## src/rtl/fc_pkg.sv

```systemverilog
// Shared types and constants for the fully-connected layer datapath.
package fc_pkg;

  typedef enum logic [1:0] {
    IDLE  = 2'd0,
    ISSUE = 2'd1,
    DRAIN = 2'd2,
    DONE  = 2'd3
  } state_t;

  localparam int MAC_LAT = 2;   // mac: en -> done
  localparam int MEM_LAT = 1;   // rd_en -> rdata
  localparam int FEAT_W  = 8;
  localparam int WGT_W   = 8;
  localparam int PROD_W  = 16;

endpackage

```

## src/rtl/fc_dot_seq.sv

```systemverilog
// Dot-product sequencer for one FC neuron: walks the feature/weight
// memories, feeds the external mac and accumulates its products onto a bias.
module fc_dot_seq
  import fc_pkg::*;
#(
  parameter int IN_LEN = 784,
  parameter int ADDR_W = 10,
  parameter int ACC_W  = 26
) (
  input  logic                     clk,
  input  logic                     rstn,
  input  logic                     start,
  input  logic signed [15:0]       bias,
  output logic                     rd_en,
  output logic [ADDR_W-1:0]        rd_addr,
  input  logic [FEAT_W-1:0]        feat_rdata,
  input  logic [WGT_W-1:0]         wgt_rdata,
  output logic                     mac_en,
  output logic [FEAT_W-1:0]        mac_feature,
  output logic [WGT_W-1:0]         mac_weight,
  input  logic signed [PROD_W-1:0] mac_result,
  input  logic                     mac_done,
  output logic                     busy,
  output logic signed [ACC_W-1:0]  acc,
  output logic                     valid
);

  // Counters are one bit wider than the address so IN_LEN = 2^ADDR_W fits.
  localparam logic [ADDR_W:0] LAST  = (ADDR_W+1)'(IN_LEN - 1);
  localparam logic [ADDR_W:0] CNT_N = (ADDR_W+1)'(IN_LEN);

  state_t            state;
  logic [ADDR_W:0]   issue_cnt;
  logic [ADDR_W:0]   done_cnt;
  logic              acc_upd;
  logic signed [ACC_W-1:0] prod_ext;
  logic signed [ACC_W-1:0] bias_ext;

  // Read data lands one cycle after rd_en, same cycle as mac_en.
  assign mac_feature = feat_rdata;
  assign mac_weight  = wgt_rdata;
  assign rd_addr     = issue_cnt[ADDR_W-1:0];

  assign acc_upd  = mac_done && (state == ISSUE || state == DRAIN);
  assign prod_ext = {{(ACC_W-PROD_W){mac_result[PROD_W-1]}}, mac_result};
  assign bias_ext = {{(ACC_W-16){bias[15]}}, bias};

  // Control FSM, read strobe, mac enable and accumulator.
  always_ff @(posedge clk) begin
    if (!rstn) begin
      state     <= IDLE;
      issue_cnt <= '0;
      done_cnt  <= '0;
      acc       <= '0;
      rd_en     <= 1'b0;
      mac_en    <= 1'b0;
      busy      <= 1'b0;
      valid     <= 1'b0;
    end else begin
      mac_en <= rd_en;
      valid  <= 1'b0;
      if (acc_upd) begin
        acc      <= acc + prod_ext;
        done_cnt <= done_cnt + 1'b1;
      end
      case (state)
        IDLE: begin
          if (start) begin
            state     <= ISSUE;
            acc       <= bias_ext;
            issue_cnt <= '0;
            done_cnt  <= '0;
            rd_en     <= 1'b1;
            busy      <= 1'b1;
          end
        end
        ISSUE: begin
          // Hold the counter on the last address so rd_addr never wraps.
          if (issue_cnt == LAST) begin
            state <= DRAIN;
            rd_en <= 1'b0;
          end else begin
            issue_cnt <= issue_cnt + 1'b1;
          end
        end
        DRAIN: begin
          // Leave on the edge that absorbs the final product so valid
          // follows the last mac_done with no dead cycle.
          if (done_cnt == CNT_N || (acc_upd && done_cnt == LAST)) begin
            state <= DONE;
            valid <= 1'b1;
          end
        end
        DONE: begin
          state <= IDLE;
          busy  <= 1'b0;
        end
        default: state <= IDLE;
      endcase
    end
  end

endmodule

```

## config.mk

```make
export PLATFORM = ihp-sg13g2
export DESIGN_NAME = fc_dot_seq
export DESIGN_NICKNAME = d
export VERILOG_FILES = /design/src/rtl/fc_pkg.sv /design/src/rtl/fc_dot_seq.sv
export SDC_FILE = /design/constraint.sdc
export NUM_CORES = 1
export LEC_CHECK = 0
export BUFFER_PORTS_ARGS = -buffer_cell sg13g2_buf_2
export CORE_MARGIN = 35
export CORE_UTILIZATION = 45
export CTS_CLUSTER_DIAMETER = 60
export CTS_CLUSTER_SIZE = 4
export DETAILED_ROUTE_END_ITERATION = 8
export MAX_ROUTING_LAYER = Metal4
export PLACE_DENSITY = 0.69
export SYNTH_ARGS = -nofsm -noshare
export SYNTH_HDL_FRONTEND = slang
export SYNTH_SLANG_ARGS = --single-unit
```

## constraint.sdc

```tcl
create_clock -name clk -period 1.85 [get_ports clk]
set_input_delay 0.185 -clock clk [delete_from_list [all_inputs] [get_ports clk]]
set_output_delay 0.185 -clock clk [all_outputs]
set_load 0.02 [all_outputs]
```

---- Word level (Yosys, flattened, before mapping) ----
Index checks and enable logic that the tools add are counted.
word-level totals
  bits in registers ....................... 54
  latch bits .............................. 0
  bits in writable memories ............... 0
  memory bits (read-only) ................. 0
  bits of input ports ..................... 52
  output and inout bits ................... 56
  memories kept ........................... 0
cells by class
  add/subtract/negate cells ............... 3
  $mul .................................... 0
  div/mod/pow operators ................... 0
  $lt $le $gt $ge ......................... 0
  equal/unequal tests ..................... 10
  shift-type cells ........................ 0
  mux-type cells .......................... 18
  bitwise operators ....................... 0
  reductions and logical operators ........ 12
operators with widths
  kind                     number
  $mux W26                 3
  $mux W11                 5
  $eq A11 B10 Y1 const B   3
  $add A26 B16 Y26         1
  $add A11 B1 Y11 const B  2
  $pmux W11 S2             1
  $reduce_and A3 Y1        3
  $pmux W2 S4              1
  $mux W2                  3
  $eq A2 B2 Y1 const B     2
  $ne A2 B1 Y1 const B     2
  $ne A2 B2 Y1 const B     2
  $pmux W1 S2              2
  $reduce_and A2 Y1        2
  $reduce_bool A2 Y1       2
  $mux W1                  3
  $eq A2 B1 Y1 const B     1
  $logic_and A1 B1 Y1      2
  $logic_not A2 Y1         1
  $logic_or A1 B1 Y1       2

---- Depth between registers and ports, before layout ----
Gate-level depths: netlist of the first run.
  depth after elaboration ................. 7
  gate-level depth with buffers ........... 12
  gate-level depth less buffers ........... 10

---- Worst setup path before layout of the first run ----
OpenSTA, ideal clock, no wires.
  path kind ............................... register to register
  from .................................... reg acc[0]
  to ...................................... reg acc[23]
  data arrival time ....................... 1.660 ns
  required time ........................... 1.731 ns
  slack ................................... 0.071 ns
  stages on the path, launching flop included .. 12
  buffers on the path ..................... 1
  period minus slack after synthesis ...... 1.779 ns
  path through ............................ dfrbpq_1 -> nand3_1 -> a221oi_1 -> o21ai_1 -> buf_4 -> nor3_2 -> or4_1 -> a22oi_1 -> nor3_2 -> mux2_2 -> mux2_1 -> or2_1
on the way
  word-level cells in the longest chain between the ends .. 4
RTL lines
  element                   line              RTL
  start: declaration        fc_dot_seq.sv:24  output logic signed [ACC_W-1:0] acc,
  start signal: assignment  fc_dot_seq.sv:63  acc <= acc + prod_ext;
  start signal: assignment  fc_dot_seq.sv:70  acc <= bias_ext;
  $add A26 B16 Y26 *        fc_dot_seq.sv:63
  $mux W26 *                fc_dot_seq.sv:62  if (acc_upd) begin
  $mux W26                  fc_dot_seq.sv:68  if (start) begin
  $mux W26 *                fc_dot_seq.sv:66  case (state)
Mark *: on every way between the ends. The rest lies on a longest branch, timed or not.
A chain may end at the register's enable or synchronous reset.

---- Final worst setup path of the first run ----
  from .................................... reg acc[6]
  to ...................................... reg acc[23]
The elaborated chain is that of the path after synthesis.

==> key figures, run 1 <==
Floorplanning
  • Core Region: 15100 sq um
  • Die area: 38100 sq um
  • Num ports: 108
  • DIE WIDTH: 195 microns
  • Starting Density: 0.466
  • Tapcell Cnt: 0
  • Standard-cell row count: 32
  • Die Span Y: 195 microns

Timing
  • Slew @ Worst Pin: 0.514 ns
  • Skew final: 0.00877 ns
  • Final count of pins violating max slew: 0
  • Final setup margin: 0.0799 ns
  • Highest Clock Rate: 565 MHz
  • Tcrit/Tclk final: 0.957
  • Final setup viols: 0
  • Slew Limit Headroom: 0.795
  • Hold Vio Cnt, Final: 0
  • Tmin final: 1.77 ns
  • Max-fanout violation count: 0
  • RSZ-0062 raised after global routing: true

Routing
  • Initial drt markers: 137
  • Final ANT Viol Nets: 0
  • Metal4 wire length: 283 microns
  • Total length of routed Metal3 wires: 6320 microns
  • Drt wl/cell: 24.0 microns
  • Wire length on Metal2: 8470 microns
  • Drt drc: 0
  • Final WL: 15100 microns
  • DR pass1 iterations: 4
  • Vias: 3511
  • Vias/cell: 5.59

Synth
  • Synth Register Bits: 54
  • Synth Flop Type: dfrbpq_1
  • Seq/Total Area, Yosys: 0.376
  • Mux cell area share after synthesis: 0.0265
  • Netlist Area Pre-Place: 7040 sq um
  • Simple-gate portion of the synthesized area: 0.289
  • Synth cell types: 37
  • Xor/xnor cell area share of the yosys netlist: 0.103
  • Syn avg cell area: 13.9 sq um
  • Cell count after synthesis: 507
  • Ys Warns: 1
  • Post-synthesis compound-gate area fraction: 0.114
  • Largest family of logic cells by synthesized area: simple AND/OR/NAND/NOR gates

Clocking
  • Hold-fix buffer count after cts: 0
  • CTS tree: built
  • Clock Root Buffer: buf_4
  • Clock Tree Buf Depth: 2
  • Sink Count: 54
  • Htree depth: 3
  • Worst-skew pair later-pin latency: 0.24 ns
  • Clk slew on worst S/H paths: 0.06 ns
  • Cts bufs inserted: 9

Setup path
  • CP Max Fanout: 5
  • CP bufs+invs: 0
  • R2R Path Start: acc[6]
  • Most used cell, CP: a22oi_1
  • Crit-path slowest cell: dfrbpq_1
  • Worst path arrival time: 1.90 ns
  • Worst endpoint required time: 1.98 ns
  • Crit-path leading delay family: simple AND/OR/NAND/NOR gates
  • Critical path class: reg -> reg
  • CP peak stage delay: 0.25 ns
  • CP startpoint: acc[6]
  • CP startpoint kind: register
  • Element type at the critical path end: register
  • Crit-path cells: a22oi_1 -> a221oi_1 -> nand3_1 -> a21oi_1 -> or4_1 -> a22oi_1 -> nor3_2 -> mux2_2 -> mux2_1 -> or2_1

Pwr
  • Max VDD drop: 12800 uV
  • Pwr Total: 2640 uW
  • PD cells: 328 nW/um^2
  • Pleak: 0.469 uW

Global route
  • First-pass GRT wire length: 23200 microns
  • GRT overflow: 0
  • Vias in the first global route: 3588
  • Total Routing Usage GR: 0.0716
  • Initial antenna violation count: 0
  • Pin count of the biggest net entering global routing: 9

Finish
  • Share of cells above drive strength 1: 0.172
  • # fillers: 905
  • Most frequent cells in the layout: 79 x nor2_1, 77 x buf_2, 54 x tiehi
  • Leading cell type in the layout, fill and taps excluded: nor2_1
  • Area delta synth->final: 14.0%
  • Post-layout nets: 680
  • Diodes inserted: 0

Min path
  • HP Start: bias[8]
  • Hold WC Path Type: in -> reg

Placed design
  • Port Buffers: 75
  • Setup WS pre-CTS: 0.00868 ns
  • Hpwl dp: 12400 microns
  • Final Wtd Congestion: 0.642

Run
  • Max Cap Viol: 0

Status
  • Status: complete, no violations
-- sequential cells by signal, summed over array words and instances (netlist names) --
signal / count
acc: 26
done_cnt: 11
issue_cnt: 11
state: 2
busy: 1
mac_en: 1
rd_en: 1
valid: 1
-- report_power, final --
| part | total [uW] | internal, uW | switching (uW) |
|---|---|---|---|
| Sequential | 1700 | 1650 | 50.4 |
| Combinational | 497 | 208 | 288 |
| Clock | 435 | 183 | 252 |
| Total | 2640 | 2050 | 591 |
-- path summary, 6_finish.rpt --
check / cells past startpoint / slack, ns / to
setup reg to reg: 10 / 0.08 / acc[23]
hold reg to reg: 1 / 0.30 / mac_en
hold / removal: 3 / 0.13 / acc[8]
setup / recovery: 10 / 0.08 / acc[23]
-- per-layer routing --
layer,share of wire,up-vias,track usage
Metal2,0.56,1537,0.132
Metal1,-,1894,-
Metal3,0.42,80,0.0800
Metal4,0.019,0,0.000448
Metal5,0,-,-
-- layout make-up --
class	instances	area (sq um)	share of cell area
clock buffer	9	131	0.0163
clock inverter	2	10.9	0.00136
inverter	20	109	0.0136
multi-input combinational	377	3780	0.470
sequential	54	2650	0.330
tie	54	392	0.0488
timing repair buffer	112	960	0.120
-- cells in the mapped netlist (5+ instances only) --
cell      count  area (sq um)
buf_1        39           283
nand4_1       5          54.4
and2_1       13           118
xnor2_1      30           435
nand2b_1      8          72.6
dfrbpq_1     54          2650
nor3_1       34           308
o21ai_1      30           272
buf_8         5           118
xor2_1       20           290
buf_2         6          54.4
mux2_1        7           127
a21oi_1      33           299
or2_1         6          54.4
a22oi_1      10           108
inv_1        20           109
nand2_1      42           305
nand3_1      12           109
nor2_1       79           573
nor2b_1       8          72.6
-- tightest hold or removal path, delay by kind of cell --
family	cells	cell delay, ns
buffers and inverters	1	0.06
AND/OR/NAND/NOR	2	0.10
-- timing repair --
item | in CTS | in global routing
endpoints found under the setup margin | 0 | 14
resized for setup | 0 | 8
setup buffers | 0 | 4
-- logic make-up (layout without fill, tap and decap cells) --
logic type | count (synthesis) | in the layout
multiplexers | 10 | 10
flip-flops | 54 | 54
other | 1 | 54
AND/OR/NAND/NOR | 235 | 235
XOR/XNOR | 50 | 50
AO/OA/AOI/OAI | 82 | 82
buffers and inverters | 75 | 143
-- per-stage QoR --
stage / setup TNS [ns] / cell area, sq um / utilization / std cells / hold WS [ns]
2_1_floorplan: 0 / 7430 / - / 560 / 0.302
3_3_place_gp: 0 / 7830 / 0.518 / 613 / 0.292
3_5_place_dp: 0 / 7830 / 0.518 / 613 / 0.293
4_1_cts: 0 / 7970 / 0.528 / 624 / 0.114
5_1_grt: -0.181 / 8030 / 0.532 / 628 / 0.105
6_report: 0 / 8030 / 0.532 / 628 / 0.129
Power figures use the tool's default switching activity.
==> run 2: changes to the inputs <==
--- a/config.mk
+++ b/config.mk
@@ -11,8 +11,7 @@
 export CTS_CLUSTER_DIAMETER = 60
 export CTS_CLUSTER_SIZE = 4
 export DETAILED_ROUTE_END_ITERATION = 8
-export MAX_ROUTING_LAYER = Metal4
-export PLACE_DENSITY = 0.69
+export PLACE_DENSITY = 0.65
 export SYNTH_ARGS = -nofsm -noshare
 export SYNTH_HDL_FRONTEND = slang
 export SYNTH_SLANG_ARGS = --single-unit
==> run 2 against run 1 <==
First-iteration DRC count is 41% higher. Clock skew is 0.0018 ns lower. Non-clock buffer count stayed put. Critical path depth stayed put. Fmax is 0.95% higher. Power hardly changed. Register-to-register slack better by 0.02 ns. Clock power is 1% higher. Via count is 0.43% lower. Clock-buffer cell count stayed put. Combinational power is 0.8% lower. Wire length is 0.20% lower.
==> key figures, run 2 (same netlist as run 1, synthesis figures left out) <==
Status
  • Status: complete, no violations

Finish
  • Max reg flops: 26 (unchanged)
  • Diodes inserted: 0 (unchanged)
  • Area delta synth->final: 13.8%
  • Share of cells above drive strength 1: 0.169 (-0.00318)
  • Post-layout nets: 680 (unchanged)
  • # fillers: 917 (+1.3%)
  • Most frequent cells in the layout: 79 x nor2_1, 79 x buf_2, 54 x tiehi
  • Largest regs: acc: 26 flops, done_cnt: 11 flops, issue_cnt: 11 flops
  • Most flops, register: acc

Clocking
  • Sink Count: 54 (unchanged)
  • Clock Root Buffer: buf_4
  • Clk slew on worst S/H paths: 0.06 ns (about the same)
  • Clock Tree Buf Depth: 2 (unchanged)
  • Hold-fix buffer count after cts: 0 (unchanged)
  • Htree depth: 3 (unchanged)
  • Cts bufs inserted: 9 (unchanged)
  • CTS tree: built
  • Worst-skew pair later-pin latency: 0.23 ns (about the same)

Pwr
  • PD cells: 329 nW/um^2 (+0.24%)
  • Max VDD drop: 3040 uV (-76%)
  • Pwr Total: 2640 uW (about the same)
  • Clock network power share: 0.167 (+0.002)
  • Sw Pwr: 593 uW (+0.30%)
  • Combinational share of power: 0.187 (about the same)
  • Pleak: 0.465 uW (-0.81%)
  • Int Power: 2040 uW (about the same)
  • Switching part of the total: 0.225 (+0.000637)
  • Power share of the sequential group: 0.646 (about the same)

Timing
  • Final setup viols: 0 (unchanged)
  • Hold Vio Cnt, Final: 0 (unchanged)
  • Tmin final: 1.75 ns (-0.0166 ns)
  • Slew @ Worst Pin: 0.411 ns (-0.103 ns)
  • Max-fanout violation count: 0 (unchanged)
  • Tcrit/Tclk final: 0.948 (-0.00898)
  • Final count of pins violating max slew: 0 (unchanged)
  • RSZ-0062 raised after global routing: true
  • Skew final: 0.00696 ns (-0.00181 ns)
  • Highest Clock Rate: 570 MHz (+0.95%)
  • Slew Limit Headroom: 0.836 (+0.0412)
  • Final setup margin: 0.0965 ns (+0.0166 ns)

Routing
  • DR pass1 iterations: 4 (unchanged)
  • Wire length on Metal2: 8570 microns (+1.2%)
  • Drt drc: 0 (unchanged)
  • Initial drt markers: 193 (+41%)
  • Drt wl/cell: 23.9 microns (-0.20%)
  • Final WL: 15000 microns (-0.20%)
  • Metal4 wire length: 217 microns (-23%)
  • Final ANT Viol Nets: 0 (unchanged)
  • Total length of routed Metal3 wires: 6250 microns (-1.1%)
  • Vias: 3496 (-0.43%)
  • Vias/cell: 5.57 (-0.43%)

Floorplanning
  • Core Region: 15100 sq um (unchanged)
  • Num ports: 108 (unchanged)
  • DIE WIDTH: 195 microns (unchanged)
  • Tapcell Cnt: 0 (unchanged)
  • Starting Density: 0.466 (unchanged)
  • Die area: 38100 sq um (unchanged)
  • Standard-cell row count: 32 (unchanged)
  • Die Span Y: 195 microns (unchanged)

Global route
  • Total Routing Usage GR: 0.0523 (-0.0194)
  • Initial antenna violation count: 0 (unchanged)
  • Vias in the first global route: 3586 (-0.056%)
  • Pin count of the biggest net entering global routing: 9 (unchanged)
  • First-pass GRT wire length: 23500 microns (+1.5%)
  • GRT overflow: 0 (unchanged)

Setup path
  • CP Max Fanout: 3 (-2)
  • Crit-path leading delay family: simple AND/OR/NAND/NOR gates
  • Element type at the critical path end: register
  • CP peak stage delay: 0.22 ns (-0.03 ns)
  • Most used cell, CP: nor3_2
  • Critical path class: reg -> reg
  • Crit-path cells: nand3_1 -> a221oi_1 -> o21ai_1 -> nor3_2 -> or4_1 -> a22oi_1 -> nor3_2 -> mux2_2 -> mux2_1 -> or2_1
  • Crit-path slowest cell: mux2_2
  • Worst endpoint required time: 1.97 ns (about the same)
  • CP startpoint kind: register
  • Flop2flop setup slack: 0.1 ns (+0.02 ns)
  • Worst path arrival time: 1.87 ns (-0.03 ns)
  • CP bufs+invs: 0 (unchanged)

Min path
  • Hold WC Path Type: in -> reg

Placed design
  • Hpwl dp: 12400 microns (-0.16%)
  • Final Wtd Congestion: 0.515 (-20%)
  • Setup WS pre-CTS: 0.00489 ns (-0.00379 ns)
  • Port Buffers: 75 (unchanged)

Run
  • Max Cap Viol: 0 (unchanged)
-- run 2: changes by cell type in the layout (fill, tap and decap cells not counted) --
| cell | change |
|---|---|
| buf_2 | +2 |
| nor2b_1 | +2 |
| nor2b_2 | -2 |
| buf_1 | -1 |
| buf_4 | -1 |
| nor3_1 | +1 |
| nor3_2 | -1 |
-- run 2: tightest hold or removal path, cell delays in order --
cell and delay, ns:
buf_2 0.06, nor2_1 0.06, nor3_1 0.04
-- run 2: power by group through the flow --
stage / registers, uW / logic, uW / clock network, uW
5_1_grt: 1710 / 553 / 501
2_1_floorplan: 1740 / 343 / 0
3_3_place_gp: 1720 / 483 / 0
3_5_place_dp: 1730 / 489 / 0
6_report: 1700 / 493 / 441
4_1_cts: 1700 / 492 / 463
-- run 2: worst paths after layout --
path	from	to	cells after the start
hold reg to reg	busy	busy	2
setup / recovery	acc[0]	acc[23]	10
hold / removal	bias[5]	acc[5]	3
setup reg to reg	acc[0]	acc[23]	10
-- run 2: what timing repair did --
action,CTS,global route
setup buffers,0,4
endpoints found under the setup margin,0,9
gates resized for setup,0,5
-- run 2: stage by stage --
stage                     hold WS [ns]  instances  cell area (sq um)  setup TNS, ns   util
final                            0.132        628               8010              0  0.531
after global routing             0.114        628               8010        -0.0163  0.531
after CTS                        0.116        624               7970              0  0.528
after detailed placement         0.305        613               7820              0  0.518
after global placement           0.300        613               7820              0  0.518
after floorplan                  0.302        560               7430              0      -
-- run 2: routing by layer --
layer,up-vias,part of all wire,track usage
Metal2,1544,0.57,0.132
Metal4,0,0.014,0.000672
Metal1,1896,-,-
Metal3,56,0.42,0.0813
Metal5,-,0,0
-- run 2: final cells by class --
class,count,area [sq um],share of cell area
clock buffers,9,131,0.0163
clock inverters,2,10.9,0.00136
inverters,20,109,0.0136
multi-input cells,377,3760,0.470
flip-flops and latches,54,2650,0.331
tie cells,54,392,0.0489
repair buffers,112,956,0.119
